### config.mk
export PLATFORM = asap7
export DESIGN_NAME = branch_resolve_queue
export DESIGN_NICKNAME = d
export VERILOG_FILES = /design/src/rtl/branch_resolve_queue.sv
export SDC_FILE = /design/constraint.sdc
export NUM_CORES = 1
export LEC_CHECK = 0
export BUFFER_PORTS_ARGS = -buffer_cell BUFx2_ASAP7_75t_R
export CORE_MARGIN = 0.75
export CORE_UTILIZATION = 55
export CORNER = TC
export DETAILED_ROUTE_END_ITERATION = 8
export GPL_TIMING_DRIVEN = 0
export PLACE_DENSITY = 0.81
export SLEW_MARGIN = 20
export SYNTH_ARGS = -nofsm -noshare
export SYNTH_HDL_FRONTEND = slang
export SYNTH_SLANG_ARGS = --single-unit
### constraint.sdc
# times in ps, capacitances in fF
create_clock -name iCLOCK -period 676 [get_ports iCLOCK]
set_input_delay 101.4 -clock iCLOCK [delete_from_list [all_inputs] [get_ports iCLOCK]]
set_output_delay 101.4 -clock iCLOCK [all_outputs]
set_load 3 [all_outputs]
### src/rtl/branch_resolve_queue.sv
// branch_resolve_queue: in-order queue of fetch-time branch predictions.
// Checks each resolve against its prediction, updates branch_cache and redirects fetch on a miss.
// Ports:
//   iCLOCK/iRESET (async, active-high), iFLUSH (sync clear)
//   iPUSH_* / oPUSH_FULL      : decode enqueues a predicted branch
//   iRESOLVE_* / oRESOLVE_ERROR: execute resolves the oldest branch
//   oJUMP_*                   : branch_cache jump-update port
//   oMISS_*                   : fetch redirect on misprediction
//   oCOUNT, oSTAT_*           : occupancy and statistics
// Build option: BRANCH_RESOLVE_STAT_EN builds the resolve/miss counters.
module branch_resolve_queue #(
    parameter int DEPTH   = 4,
    parameter int DEPTH_N = 2
) (
    input  logic               iCLOCK,
    input  logic               iRESET,
    input  logic               iFLUSH,
    input  logic               iPUSH_STB,
    input  logic [31:0]        iPUSH_INST_ADDR,
    input  logic               iPUSH_PREDICT_HIT,
    input  logic               iPUSH_PREDICT_BRANCH,
    input  logic [31:0]        iPUSH_PREDICT_ADDR,
    output logic               oPUSH_FULL,
    input  logic               iRESOLVE_STB,
    input  logic               iRESOLVE_TAKEN,
    input  logic [31:0]        iRESOLVE_ADDR,
    output logic               oRESOLVE_ERROR,
    output logic               oJUMP_STB,
    output logic               oJUMP_VALID,
    output logic [31:0]        oJUMP_ADDR,
    output logic [31:0]        oJUMP_INST_ADDR,
    output logic               oMISS_STB,
    output logic [31:0]        oMISS_ADDR,
    output logic [DEPTH_N:0]   oCOUNT,
    output logic [31:0]        oSTAT_RESOLVE,
    output logic [31:0]        oSTAT_MISS
);

    logic [31:0]        r_ent_inst  [DEPTH];
    logic [31:0]        r_ent_paddr [DEPTH];
    logic               r_ent_hit   [DEPTH];
    logic               r_ent_br    [DEPTH];

    logic [DEPTH_N-1:0] r_wp;
    logic [DEPTH_N-1:0] r_rp;
    logic [DEPTH_N:0]   r_count;

    logic               r_jump_stb;
    logic               r_jump_valid;
    logic [31:0]        r_jump_addr;
    logic [31:0]        r_jump_inst;
    logic               r_miss_stb;
    logic [31:0]        r_miss_addr;
    logic               r_err;

    logic               w_full;
    logic               w_empty;
    logic               w_pop;
    logic               w_pred_taken;
    logic               w_miss;
    logic               w_push;
    logic [31:0]        w_head_inst;

    assign w_full       = (r_count == (DEPTH_N+1)'(DEPTH));
    assign w_empty      = (r_count == '0);
    assign w_pop        = iRESOLVE_STB && !w_empty && !iFLUSH;
    assign w_head_inst  = r_ent_inst[r_rp];
    assign w_pred_taken = r_ent_hit[r_rp] & r_ent_br[r_rp];
    assign w_miss       = (w_pred_taken != iRESOLVE_TAKEN) |
                          (iRESOLVE_TAKEN & w_pred_taken &
                           (r_ent_paddr[r_rp] != iRESOLVE_ADDR));
    // A push in the cycle of a mispredicted resolve is on the wrong path.
    assign w_push       = iPUSH_STB && !iFLUSH && (!w_full || w_pop) &&
                          !(w_pop && w_miss);

    // Entry storage carries no reset; validity is tracked by r_count.
    always_ff @(posedge iCLOCK) begin
        if (w_push) begin
            r_ent_inst[r_wp]  <= iPUSH_INST_ADDR;
            r_ent_paddr[r_wp] <= iPUSH_PREDICT_ADDR;
            r_ent_hit[r_wp]   <= iPUSH_PREDICT_HIT;
            r_ent_br[r_wp]    <= iPUSH_PREDICT_BRANCH;
        end
    end

    always_ff @(posedge iCLOCK or posedge iRESET) begin
        if (iRESET) begin
            r_wp    <= '0;
            r_rp    <= '0;
            r_count <= '0;
        end else if (iFLUSH || (w_pop && w_miss)) begin
            r_wp    <= '0;
            r_rp    <= '0;
            r_count <= '0;
        end else begin
            if (w_push) r_wp <= r_wp + 1'b1;
            if (w_pop)  r_rp <= r_rp + 1'b1;
            if (w_push && !w_pop)      r_count <= r_count + 1'b1;
            else if (!w_push && w_pop) r_count <= r_count - 1'b1;
        end
    end

    // Strobes clear on flush because w_pop and the error term gate on it.
    always_ff @(posedge iCLOCK or posedge iRESET) begin
        if (iRESET) begin
            r_jump_stb   <= 1'b0;
            r_jump_valid <= 1'b0;
            r_jump_addr  <= '0;
            r_jump_inst  <= '0;
            r_miss_stb   <= 1'b0;
            r_miss_addr  <= '0;
            r_err        <= 1'b0;
        end else begin
            r_jump_stb <= w_pop;
            r_miss_stb <= w_pop && w_miss;
            r_err      <= iRESOLVE_STB && w_empty && !iFLUSH;
            if (w_pop) begin
                r_jump_valid <= iRESOLVE_TAKEN;
                r_jump_addr  <= iRESOLVE_ADDR;
                r_jump_inst  <= w_head_inst;
            end
            if (w_pop && w_miss) begin
                r_miss_addr <= iRESOLVE_TAKEN ? iRESOLVE_ADDR
                                              : w_head_inst + 32'h4;
            end
        end
    end

`ifdef BRANCH_RESOLVE_STAT_EN
    logic [31:0] r_stat_res;
    logic [31:0] r_stat_miss;

    always_ff @(posedge iCLOCK or posedge iRESET) begin
        if (iRESET) begin
            r_stat_res  <= '0;
            r_stat_miss <= '0;
        end else begin
            if (w_pop)           r_stat_res  <= r_stat_res + 32'd1;
            if (w_pop && w_miss) r_stat_miss <= r_stat_miss + 32'd1;
        end
    end

    assign oSTAT_RESOLVE = r_stat_res;
    assign oSTAT_MISS    = r_stat_miss;
`else
    assign oSTAT_RESOLVE = 32'h0;
    assign oSTAT_MISS    = 32'h0;
`endif

    assign oPUSH_FULL      = w_full;
    assign oCOUNT          = r_count;
    assign oRESOLVE_ERROR  = r_err;
    assign oJUMP_STB       = r_jump_stb;
    assign oJUMP_VALID     = r_jump_valid;
    assign oJUMP_ADDR      = r_jump_addr;
    assign oJUMP_INST_ADDR = r_jump_inst;
    assign oMISS_STB       = r_miss_stb;
    assign oMISS_ADDR      = r_miss_addr;

endmodule

* Word level (Yosys, flattened, before mapping)
Memory sizes are Yosys's and may differ from the RTL's.
Index checks and enable logic that the tools add are counted.
** Word-level totals
- Memory bits (writable) :: 264
- Output and inout port bits :: 168
- Flip-flop bits (word level) :: 107
- Word-level logic and storage cells :: 58
- Memories :: 4
** Memory list
- r_ent_inst :: depth 4, width 32, read ports 1, clocked after Yosys merged registers in 0, wr ports 1, line 39 : logic [31:0] r_ent_inst [DEPTH];
- r_ent_paddr :: depth 4, width 32, read ports 1, clocked after Yosys merged registers in 0, wr ports 1, line 40 : logic [31:0] r_ent_paddr [DEPTH];
- r_ent_br :: depth 4, width 1, read ports 1, clocked after Yosys merged registers in 0, wr ports 1, line 42 : logic r_ent_br [DEPTH];
- r_ent_hit :: depth 4, width 1, read ports 1, clocked after Yosys merged registers in 0, wr ports 1, line 41 : logic r_ent_hit [DEPTH];
** Operators by class
- Muxes and demuxes :: 10
- Equal/unequal tests :: 3
- Add/subtract/negate cells :: 5
- Bitwise operators :: 4
- Reduce and logical (&&, ||, !) cells :: 22
** Operator list (number)
- 32-bit by 3-bit adder with 32-bit output (second input constant) :: 1
- 32-bit two-way mux :: 1
- 32-bit != test :: 1
- 1-bit logical AND :: 10
- 3-bit two-way mux :: 3
- 2-bit two-way mux :: 4
- 1-bit logical NOT :: 6
- 2-bit by 1-bit adder with 2-bit output (second input constant) :: 2
- 2-bit nonzero test :: 2
- 3-bit by 1-bit adder with 3-bit output (second input constant) :: 1
- 1-bit bitwise AND :: 3
- 3-bit == test (second input constant) :: 1
- 3-bit logical NOT :: 1
- 3-bit nonzero test :: 1
- 3-bit by 1-bit subtractor with 3-bit output (second input constant) :: 1
- 1-bit logical OR :: 2
- 1-bit two-way mux :: 2
- 1-bit != test :: 1
- 1-bit OR :: 1

* Logic depth before layout (Yosys ltp)
Gate-level depths: netlist (run 1).
An unclocked memory read counts as a cell.
- Depth after elaboration :: 13
- Mapped depth :: 15
- Gate-level depth less buffers :: 9

* Least setup slack after synthesis (run 1)
OpenSTA, ideal clock, no wires.
- Kind :: register -> register
- From :: reg r_rp[0]
- To :: reg r_miss_addr[23] (netlist: oMISS_ADDR[23])
- Cell stages (with the launch flop) :: 14
- Arrival time :: 429.8 ps
- Path buffers :: 4
- Required time :: 654.1 ps
- Path slack :: 224.3 ps
- Clock period less this slack :: 451.7 ps
- Path through :: DFFASRHQNx1 -> BUFx6f -> BUFx6f -> BUFx6f -> BUFx2 -> NOR2x1 -> AO21x1 -> AO21x1 -> AND5x1 -> AND4x1 -> AND3x1 -> XNOR2x2 -> OA211x2 -> NOR2x1
** On the way
- Cells in the longest elaborated chain, start to end :: 6
- Elaborated cells on any way between the ends :: 13
- Classes of those cells :: 1 x add/sub; 2 x eq/ne; 1 x mux; 4 x bitwise; 1 x reduce/logical; 4 x memory
** RTL lines
- from (decl) :: line 45 : logic [DEPTH_N-1:0] r_rp;
- from (signal assigned) :: line 97 : if (w_pop) r_rp <= r_rp + 1'b1;
- branches (longest 6 deep; another with memory 4 x 32 bit)
- to (signal assigned) :: line 123 : r_miss_addr <= iRESOLVE_TAKEN ? iRESOLVE_ADDR
- to (decl) :: line 53 : logic [31:0] r_miss_addr;
Several ways; the timed one is not identified.
A chain may end at the register's enable or synchronous reset.

* Worst setup path after layout (run 1)
- From :: reg r_rp[1]
- To :: reg r_miss_addr[23] (netlist: oMISS_ADDR[23])
The elaborated chain is that of the path after synthesis.

==> metrics.md, run 1 <==
| Metric | Value |
|---|---|
| Syn Inst Count | between 2000 and 2500 |
| Footprint of the multi-input gates | between 100 and 150 um^2 |
| Vias per inst | ~8.0 |
| Routed WL per cell | around 2.8 um |
| Gr usage total | between 10% and 20% |
| Setup bufs post-CTS | 0 |
| Tcrit/Tclk final | about four fifths |
| Design Area, Final | roughly 320 um^2 |
| Total of max-cap violations | 0 |
| Detailed Route Iter0 Violations | between 500 and 600 |
| Worst Tran Pin Value | about 100 ps |
| Die Area | 589 um^2 |
| Final nets | between 2000 and 3000 |
| Worst-Skew Late Latency | approximately 94 ps |
| Storage cell area | between 100 and 150 um^2 |
| Top routing layer in use | M6 |
| CTS Hold Bufs | 0 |
| Via Count | approximately 23000 |
| CP Data Required Time | about 750 ps |
| Slew HR | 68.6% |
| Hold WC Path Type | in -> async |
| Mean Syn Cell Area | 0.125 um^2 |
| CTS buffer count | 21 |
| Post-route minimum period | about 530 ps |
| GPL Wtd Cong | around 0.62 |
| Worst slack at placement | ~150 ps |
| Critical path's slowest cell | DFFASRHQNx1 |
| First-pass GRT wire length | roughly 12000 um |
| Std cell rows | 84 |
| Crit path depth | 11 |
| Die width | between 20 and 25 um |
| Layout cell share with drive strength beyond 1 | a little over two fifths |
| Routed WL | just under 8000 um |
| Warnings from Yosys | 1 |
| Final setup fails | 0 |
| Fraction of registers with async set/reset | ~29% |
| CTS root buffer | BUFx8 |
| Final Non-Filler Cells | 2859 |
| H-tree depth | 1 |
| Vias in the first global route | 20000 |
| CTS Sinks | approximately 370 |
| R2R depth | 11 |
| DRT M2 WL | about 2500 um |
| Fillers | 2607 |
| Cts repair resizes | 0 |
| Fmax | 1870 MHz |
| Remaining routing DRC violations | 0 |
| PnR worst setup slack | ~140 ps |
| Grt ovf | 0 |
| Core Area | 516 um^2 |
| Fin. Hold Viols | 0 |
| Startpoint types | flip-flop |
| Post-route ant nets | 0 |
| DP HPWL | 5980 um |
| Distinct cells, synth | 37 |
| CP max FO | 10 |
| P_leak | around 270 nW |
| WP buf/inv | 4 |
| IO buf count | between 200 and 250 |
| Crit-path cells | BUFx2, BUFx2, BUFx2, BUFx2, AO21x1, AND5x2, AND4x1, AND3x1, XNOR2x2, OA211x2, NOR2x1 |
| CP Class | reg -> reg |
| Pins over their slew limit | 0 |
| Layout area overhead | 12.8% |
| CTS tree | built |
| Clock skew | 10.6 ps |
| Status | completed |
| Largest net degree at the start of global routing | 50 |
| Cell mode on critical path | BUFx2 |
| Crit end category | flip-flop |
| Sequential area share after synthesis | 41.2% |
| M4 WL | between 1000 and 1500 um |
| Inst Count DP | between 2000 and 3000 |
| Die height | roughly 24 um |
| I/O pin count | ~270 |
| WP data arrival | approximately 610 ps |
| CTS max path bufs | 3 |
| Max stage delay on crit path | 65 ps |
| Register bit total from synthesis | roughly 370 |
| Critical path's top delay family | buffers and inverters |
| Post-synthesis instance area | approximately 290 um^2 |
| Fin Setup TNS | 0 ps |
| Ant. Diodes | 0 |
| DR WL M3 | 3650 um |
| RSZ-0062 raised after global routing | false |
| Clk slew on worst S/H paths | approximately 17 ps |
| Main flop type after synthesis | DFFHQNx1 |
| First-pass DRT Iterations | 4 |
| Starting Density | a little under three fifths |
| Placement Cell Area | approximately 310 um^2 |
| Peak VDD IR | between 2 and 3 mV |
| Pwr/cell area | 9120 mW/mm^2 |
[routing by layer]
layer | vias to the layer above | GRT usage [%]
M1 | 8174 | -
M2 | 12100 | 36.5
M3 | 2328 | 31.1
M4 | 246 | 6.27
M5 | 8 | 3.75
M6 | 0 | 0
M7 | - | 0
[kinds of logic after synthesis]
logic type	share of synthesized area [%]
buffers and inverters	13.0
xor gates and xnor gates	2.70
other	0.0307
and+or+nand+nor	21.6
DFF	41.2
AOI/OAI and AO/OA	21.4
[synthesized netlist by cell type, types with 11 or more instances]
cell	number	area share, %
AND2x2	27	0.83
AND3x1	13	0.40
AND4x1	11	0.39
AO21x1	76	2.3
BUFx2	201	5.1
BUFx3	25	0.77
BUFx4f	12	0.49
BUFx6f	11	0.56
DFFASRHQNx1	107	14
DFFHQNx1	264	27
INVx1	384	5.9
NAND2x1	146	4.5
NOR2x1	61	1.9
OA211x2	110	4.5
OA21x2	359	13
OAI21x1	16	0.65
OR2x2	58	1.8
OR3x1	37	1.1
OR4x1	264	9.5
XNOR2x2	39	2.2
[per-stage QoR]
stage	hold slack [ps]	utilization, %	power [W]
floorplan	66.1	-	0.00221
global route	13.6	62.4	0.00300
global placement	67.1	60.6	0.00244
CTS	15.2	62.4	0.00292
finish	15.1	62.4	0.00293
detailed placement	67.2	60.8	0.00246
[final timing paths]
check,from,endpoint,slack (ps)
hold reg to reg,r_ent_inst[0][27],r_ent_inst[0][27],67
max in group asynchronous,iRESET,oJUMP_INST_ADDR[25],572
setup / recovery,r_rp[1],oMISS_ADDR[23],142
hold / removal,iRESET,oMISS_STB,15
min in group iCLOCK,iRESOLVE_STB,oRESOLVE_ERROR,28
setup reg to reg,r_rp[1],oMISS_ADDR[23],142
[where the power goes]
part           total (W)  leakage, nW  internal (W)  switching, W
clock           0.000478         12.5      0.000248      0.000230
combinational    0.00120          178      0.000607      0.000594
sequential       0.00125         80.1       0.00112      0.000133
total            0.00293          271       0.00198      0.000957
[sequential cells by signal, summed over array words and instances, names as in the netlist]
name	flops
oMISS_STB	1
r_ent_inst	128
oJUMP_VALID	1
oJUMP_INST_ADDR	32
oJUMP_STB	1
r_wp	2
oMISS_ADDR	32
r_ent_br	4
r_ent_paddr	128
r_rp	2
oRESOLVE_ERROR	1
oCOUNT	3
oJUMP_ADDR	32
r_ent_hit	4
[worst reg2reg max path, stage delays in order, from the launching register on]
cell         delay [ps]
DFFASRHQNx1          65
BUFx2                44
BUFx2                48
BUFx2                51
BUFx2                48
AO21x1               41
AND5x2               52
AND4x1               46
AND3x1               36
XNOR2x2              38
OA211x2              33
NOR2x1               12
[cell usage in the layout, fill, tap and decap left out, types with 64 or more instances in the layout]
master / count
BUFx2: 411
INVx1: 384
OA21x2: 359
OR4x1: 264
DFFHQNx1: 264
NAND2x1: 146
OA211x2: 110
DFFASRHQNx1: 107
TIEHIx1: 107
AO21x1: 76
TIELOx1: 64
[layout make-up]
type | count | share of cell area, %
tie | 171 | 2.33
timing repair buffer | 209 | 4.96
inverter | 384 | 5.24
buffer | 251 | 6.33
clock inverter | 3 | 0.0635
sequential | 371 | 36.5
multi-input combinational | 1268 | 40.5
tap | 168 | 1.52
clock buffer | 34 | 2.52
(Power assumes the default switching activity.)
==> inputs of run 2 (changes only) <==
- CORE_UTILIZATION: 55 -> 53
- clock period: 676 -> 460 ps (I/O delays scaled with it)
==> metrics.md, run 2 (same netlist as run 1, synthesis figures left out) <==
| Metric | Value |
|---|---|
| CP Class | reg -> reg (unchanged) |
| IO buf count | 207 (unchanged) |
| Worst-Skew Late Latency | 94 ps (about the same) |
| Fillers | 2706 (was 2607) |
| Inst Count DP | 2824 (was 2822) |
| Vias per inst | 8.02 (was 8.01) |
| Clock skew | 10.7 ps (was 10.6 ps) |
| RSZ-0062 raised after global routing | true (was false) |
| R2R setup slack | -57 ps (was 142 ps) |
| Fmax | 1940 MHz (was 1870 MHz) |
| Detailed Route Iter0 Violations | 589 (was 538) |
| Gr usage total | 15.3% (was 15.8%) |
| Final setup fails | 304 (was 0) |
| Routed WL per cell | 2.80 um (was 2.78 um) |
| CTS Sinks | 371 (unchanged) |
| Most frequent cells in the layout | BUFx2 (392), INVx1 (383), OA21x2 (359) (was BUFx2 (411), INVx1 (384), OA21x2 (359)) |
| First-pass GRT wire length | 11700 um (was 11600 um) |
| DP HPWL | 5990 um (was 5980 um) |
| Most used routing layer | M2 (unchanged) |
| Final nets | 2799 (was 2781) |
| CTS tree | built (unchanged) |
| Core Area | 532 um^2 (was 516 um^2) |
| Hold WC Path Type | in -> async (unchanged) |
| Final Non-Filler Cells | 2878 (was 2859) |
| Slew HR | 69.5% (was 68.6%) |
| Layout cell share with drive strength beyond 1 | 42.4% (was 41.7%) |
| Die width | 24.7 um (was 24.3 um) |
| Grt M4 use | 6.62% (was 6.27%) |
| M2 Resource Use GR | 34.5% (was 36.5%) |
| Die height | 24.7 um (was 24.3 um) |
| I/O pin count | 272 (unchanged) |
| Pins over their slew limit | 0 (unchanged) |
| M3 Usage GRT | 30.6% (was 31.1%) |
| Vias in the first global route | 20100 (was 20000) |
| P_leak | 283 nW (was 271 nW) |
| Worst Tran Pin Value | 97.7 ps (was 101 ps) |
| Layout area overhead | 14.7% (was 12.8%) |
| Total of max-cap violations | 0 (unchanged) |
| CP max FO | 10 (unchanged) |
| Peak VDD IR | 4.12 mV (was 2.76 mV) |
| PnR worst setup slack | -56.7 ps (was 142 ps) |
| Die Area | 610 um^2 (was 589 um^2) |
| Post-route ant nets | 0 (unchanged) |
| Design Area, Final | 327 um^2 (was 322 um^2) |
| Most common cell after layout, fill and taps aside | BUFx2 (unchanged) |
| Std cell rows | 85 (was 84) |
| Clk slew on worst S/H paths | 23 ps (was 17 ps) |
| Routed WL | 8060 um (was 7950 um) |
| GPL Wtd Cong | 0.618 (was 0.621) |
| Layout Utilization | 61.5% (was 62.4%) |
| R2R depth | 13 (was 11) |
| Post-route minimum period | 517 ps (was 534 ps) |
| Starting Density | 53.6% (was 55.3%) |
| WP data arrival | 600 ps (was 607 ps) |
| Placement Cell Area | 313 um^2 (about the same) |
| CTS max path bufs | 3 (unchanged) |
| Tcrit/Tclk final | 112% (was 79.0%) |
| Launch point of the worst reg-to-reg path | r_rp[0] (was r_rp[1]) |
| Grt ovf | 0 (unchanged) |
| Regs by FF count | r_ent_inst (128), r_ent_paddr (128) (unchanged) |
| Worst slack at placement | -60.6 ps (was 154 ps) |
| Remaining routing DRC violations | 0 (unchanged) |
| CTS buffer count | 21 (unchanged) |
| CTS root buffer | BUFx8 (unchanged) |
| Fin. Hold Viols | 0 (unchanged) |
| Crit end category | flip-flop (unchanged) |
| FF-to-FF End | r_ent_inst[3][26] (was oMISS_ADDR[23]) |
| H-tree depth | 1 (unchanged) |
| Pwr/cell area | 13400 mW/mm^2 (was 9120 mW/mm^2) |
| Failing checks | setup timing |
| CP Data Required Time | 544 ps (was 749 ps) |
| Via Count | 23100 (was 22900) |
| Status | finished with violations (was completed) |
| Ant. Diodes | 0 (unchanged) |
| WHS | 4.90 ps (was 15.1 ps) |
| First-pass DRT Iterations | 4 (unchanged) |
| Startpoint types | flip-flop (unchanged) |
| Largest net degree at the start of global routing | 42 (was 50) |
==> run 2: worst max-delay path by stage <==
| stage | endpoint | depth (start not counted) | slack (ps) | from |
|---|---|---|---|---|
| after floorplan | oMISS_ADDR[23] | 13 | 8 | r_rp[0] |
| after global placement | oMISS_ADDR[23] | 11 | -58 | r_rp[1] |
| after detailed placement | oMISS_ADDR[23] | 11 | -61 | r_rp[1] |
| after CTS | r_ent_paddr[3][14] | 14 | -31 | r_rp[0] |
| after global routing | r_ent_paddr[0][0] | 14 | -52 | r_rp[0] |
| final | r_ent_inst[3][26] | 13 | -57 | r_rp[0] |
==> run 2: report_power, final <==
part	internal [W]	total (W)	switching (W)
Clock	0.000391	0.000738	0.000347
Combinational	0.000911	0.00179	0.000880
Sequential	0.00165	0.00184	0.000197
Total	0.00295	0.00437	0.00142
==> run 2: cell type report <==
type | count | area (um^2) | share of cell area [%]
timing repair buffer | 227 | 17.6 | 5.39
clock inverter | 6 | 0.773 | 0.236
sequential | 371 | 118 | 35.9
tie | 171 | 7.48 | 2.29
buffer | 251 | 22.7 | 6.95
multi-input combinational | 1268 | 131 | 40.0
tap | 170 | 4.96 | 1.52
clock buffer | 30 | 8.34 | 2.55
inverter | 384 | 16.8 | 5.15
==> run 2: stage by stage <==
stage | power, W | TNS, ps
global route | 0.00448 | -13525
finish | 0.00437 | -14500
CTS | 0.00434 | -7098
detailed placement | 0.00362 | -13127
global placement | 0.00359 | -13192
floorplan | 0.00325 | 0
==> run 2: critical path: stages (launching register included) <==
cell and delay (ps):
DFFASRHQNx1 71, BUFx6f 29, BUFx3 34, OA211x2 40, AO21x1 32, XNOR2x2 33
AND4x1 35, AND5x2 43, AOI21x1 26, BUFx6f 35, BUFx6f 23, BUFx3 26
OR4x1 41, OA21x2 19
==> run 2: layer usage <==
| layer | up-vias | routed length [um] |
|---|---|---|
| M7 | - | 0 |
| M6 | 0 | 6 |
| M5 | 4 | 257 |
| M4 | 281 | 1460 |
| M3 | 2399 | 3730 |
| M2 | 12200 | 2610 |
| M1 | 8209 | - |
==> run 2: timing repair <==
item                                    CTS  global route
endpoints found under the setup margin  304           304
endpoints found under the hold margin    30             0
resized for setup                        57            28
pin swaps                                 5             9
cloned                                    3             3
hold buffers                              2             0
setup buffers                             6             4
==> inputs of run 3 (changes only) <==
- CORE_ASPECT_RATIO: unset -> 0.9
- SETUP_SLACK_MARGIN: unset -> 2.0
==> metrics.md, run 3 (same netlist as run 1, synthesis figures left out) <==
| Metric | Value |
|---|---|
| Footprint of the multi-input gates | 131 um^2 (about the same) |
| WP buf/inv | 5 (unchanged) |
| Die Area | 610 um^2 (about the same) |
| Grt ovf | 0 (unchanged) |
| M4 WL | 1540 um (was 1460 um) |
| I/O pin count | 272 (unchanged) |
| Crit path launch | r_rp[0] (unchanged) |
| CTS max path bufs | 3 (unchanged) |
| Layout area overhead | 18.6% (was 14.7%) |
| Fin Setup TNS | -11497 ps (was -14500 ps) |
| Total of max-cap violations | 0 (unchanged) |
| Crit end category | flip-flop (unchanged) |
| Launch point of the worst reg-to-reg path | r_rp[0] (unchanged) |
| Largest net degree at the start of global routing | 49 (was 42) |
| Slew HR | 70.6% (was 69.5%) |
| Clk slew on worst S/H paths | 18 ps (was 23 ps) |
| FF-to-FF End | r_ent_paddr[1][8] (was r_ent_inst[3][26]) |
| Pwr/cell area | 13000 mW/mm^2 (was 13400 mW/mm^2) |
| Crit-path cells | BUFx6f, BUFx6f, NAND2x1, OA211x2, AO21x1, XNOR2x2, AND4x1, AND5x2, AOI21x1, BUFx6f, BUFx6f, BUFx6f, OR4x1, OA21x2 (was BUFx6f, BUFx3, OA211x2, AO21x1, XNOR2x2, AND4x1, AND5x2, AOI21x1, BUFx6f, BUFx6f, BUFx3, OR4x1, OA21x2) |
| DP HPWL | 6000 um (was 5990 um) |
| DRT M2 WL | 2650 um (was 2610 um) |
| Core Area | 534 um^2 (was 532 um^2) |
| Vias in the first global route | 20100 (about the same) |
| Via Count | 23700 (was 23100) |
| RSZ-0062 raised after global routing | true (unchanged) |
| Starting Density | 53.4% (was 53.6%) |
| CP Class | reg -> reg (unchanged) |
| Hold WC Path Type | in -> async (unchanged) |
| Clock skew | 10.2 ps (was 10.7 ps) |
| IO buf count | 207 (unchanged) |
| P_leak | 315 nW (was 283 nW) |
| Fillers | 2529 (was 2706) |
| GPL Wtd Cong | 0.621 (was 0.618) |
| Layout cell share with drive strength beyond 1 | 43.3% (was 42.4%) |
| Max stage delay on crit path | 70 ps (was 71 ps) |
| Die height | 23.5 um (was 24.7 um) |
| Detailed Route Iter0 Violations | 507 (was 589) |
| Final setup fails | 304 (unchanged) |
| Remaining routing DRC violations | 0 (unchanged) |
| Status | finished with violations (unchanged) |
| DR WL M3 | 3760 um (was 3730 um) |
| Worst-Skew Late Latency | 94 ps (about the same) |
| CTS Sinks | 371 (unchanged) |
| Critical path's slowest cell | DFFASRHQNx1 (unchanged) |
| R2R setup slack | -47 ps (was -57 ps) |
| Peak VDD IR | 5.14 mV (was 4.12 mV) |
| Worst slack at placement | -61.0 ps (was -60.6 ps) |
| Most common cell after layout, fill and taps aside | INVx1 (was BUFx2) |
| Regs by FF count | r_ent_inst (128), r_ent_paddr (128) (unchanged) |
| First-pass DRT Iterations | 6 (was 4) |
| Critical Path End | r_ent_paddr[1][8] (was r_ent_inst[3][26]) |
| CP max FO | 10 (unchanged) |
| CTS tree | built (unchanged) |
| First-pass GRT wire length | 11700 um (about the same) |
| Tcrit/Tclk final | 110% (was 112%) |
| CTS buffer count | 20 (was 21) |
| Fin. Hold Viols | 0 (unchanged) |
| R2R depth | 14 (was 13) |
| Routed WL per cell | 2.85 um (was 2.80 um) |
| Total power | 0.00441 W (was 0.00437 W) |
| Vias per inst | 8.18 (was 8.02) |
| Die width | 25.9 um (was 24.7 um) |
| Worst Tran Pin Value | 94.0 ps (was 97.7 ps) |
| Routed WL | 8270 um (was 8060 um) |
| Gr usage total | 15.4% (was 15.3%) |
| CTS root buffer | BUFx8 (unchanged) |
| WP data arrival | 593 ps (was 600 ps) |
| H-tree depth | 1 (unchanged) |
| Crit path depth | 14 (was 13) |
| Std cell rows | 81 (was 85) |
| WHS | 5.14 ps (was 4.90 ps) |
| Post-route ant nets | 0 (unchanged) |
| Final nets | 2831 (was 2799) |
| Post-route minimum period | 507 ps (was 517 ps) |
| Layout Utilization | 63.3% (was 61.5%) |
| Startpoint types | flip-flop (unchanged) |
| Pins over their slew limit | 0 (unchanged) |
| Most frequent cells in the layout | INVx1 (383), BUFx2 (367), OA21x2 (359) (was BUFx2 (392), INVx1 (383), OA21x2 (359)) |
| PnR worst setup slack | -47.0 ps (was -56.7 ps) |
| Fmax | 1970 MHz (was 1940 MHz) |
| Cell mode on critical path | BUFx6f (unchanged) |
| Ant. Diodes | 0 (unchanged) |
| Failing checks | setup timing (unchanged) |
| Storage cell area | 118 um^2 (unchanged) |
| CP Data Required Time | 546 ps (was 544 ps) |
| Critical path's top delay family | buffers and inverters (unchanged) |
==> run 3: cell types whose count changed in the layout (fill, tap and decap cells not counted), moves of 2 or more <==
| cell | delta |
|---|---|
| AO21x1 | -2 |
| AO21x2 | +2 |
| BUFx10 | -2 |
| BUFx12f | +41 |
| BUFx2 | -25 |
| BUFx3 | +4 |
| BUFx6f | +19 |
| INVx4 | -2 |
| NAND2x1 | -4 |
| NAND2x2 | +4 |
==> run 3: cell type report <==
| type | instances | share of cell area [%] |
|---|---|---|
| plain buffers | 251 | 8.45 |
| clock buffers | 33 | 2.48 |
| clock inverters | 3 | 0.0690 |
| inverters | 384 | 4.98 |
| multi-input cells | 1268 | 38.8 |
| flip-flops and latches | 371 | 34.8 |
| well taps | 162 | 1.40 |
| tie cells | 171 | 2.21 |
| repair buffers | 260 | 6.85 |
==> run 3: power by group <==
group	internal [W]	total, W	leakage [nW]	switching (W)
logic	0.000947	0.00184	222	0.000893
registers	0.00165	0.00185	80.1	0.000202
clock network	0.000382	0.000718	13.1	0.000336
total	0.00298	0.00441	315	0.00143
==> run 3: through the flow <==
step                std cells  area (um^2)
floorplan                2445          292
global placement         2814          312
detailed placement       2816          313
CTS                      2880          328
global route             2903          338
finish                   2903          338
==> run 3: metal layers <==
layer	GRT usage, %	vias to the layer above	share of wire (%)
M1	-	8273	-
M2	36.0	12500	32
M3	29.8	2619	45
M4	6.33	331	19
M5	3.45	6	3.7
M6	0	4	0
M7	0	-	0.012
==> run 3: worst register-to-register path, stage delays in order, from the launching register on <==
cell	delay (ps)
DFFASRHQNx1	70
BUFx6f	30
BUFx6f	33
NAND2x1	13
OA211x2	35
AO21x1	35
XNOR2x2	37
AND4x1	32
AND5x2	41
AOI21x1	19
BUFx6f	30
BUFx6f	30
BUFx6f	31
OR4x1	43
OA21x2	20
==> run 3: worst min-delay path by stage <==
stage | from | to | slack (ps) | cells past startpoint
6_report | iRESET | oJUMP_STB | 5 | 3
5_1_grt | iRESET | oJUMP_STB | 8 | 3
4_1_cts | iRESET | oJUMP_INST_ADDR[25] | 7 | 3
3_5_place_dp | r_ent_paddr[3][12] | r_ent_paddr[3][12] | 67 | 2
3_3_place_gp | r_ent_paddr[3][26] | r_ent_paddr[3][26] | 67 | 2
2_1_floorplan | r_ent_inst[1][11] | r_ent_inst[1][11] | 66 | 2
==> run 3: what timing repair did <==
action                                 in CTS  in global routing
setup buffers                              14                  4
resized for setup                          94                192
hold buffers                                2                  0
setup endpoints to repair                 304                304
endpoints found under the hold margin      25                  0
pin swaps                                  15                 37
cloned                                     12                 20
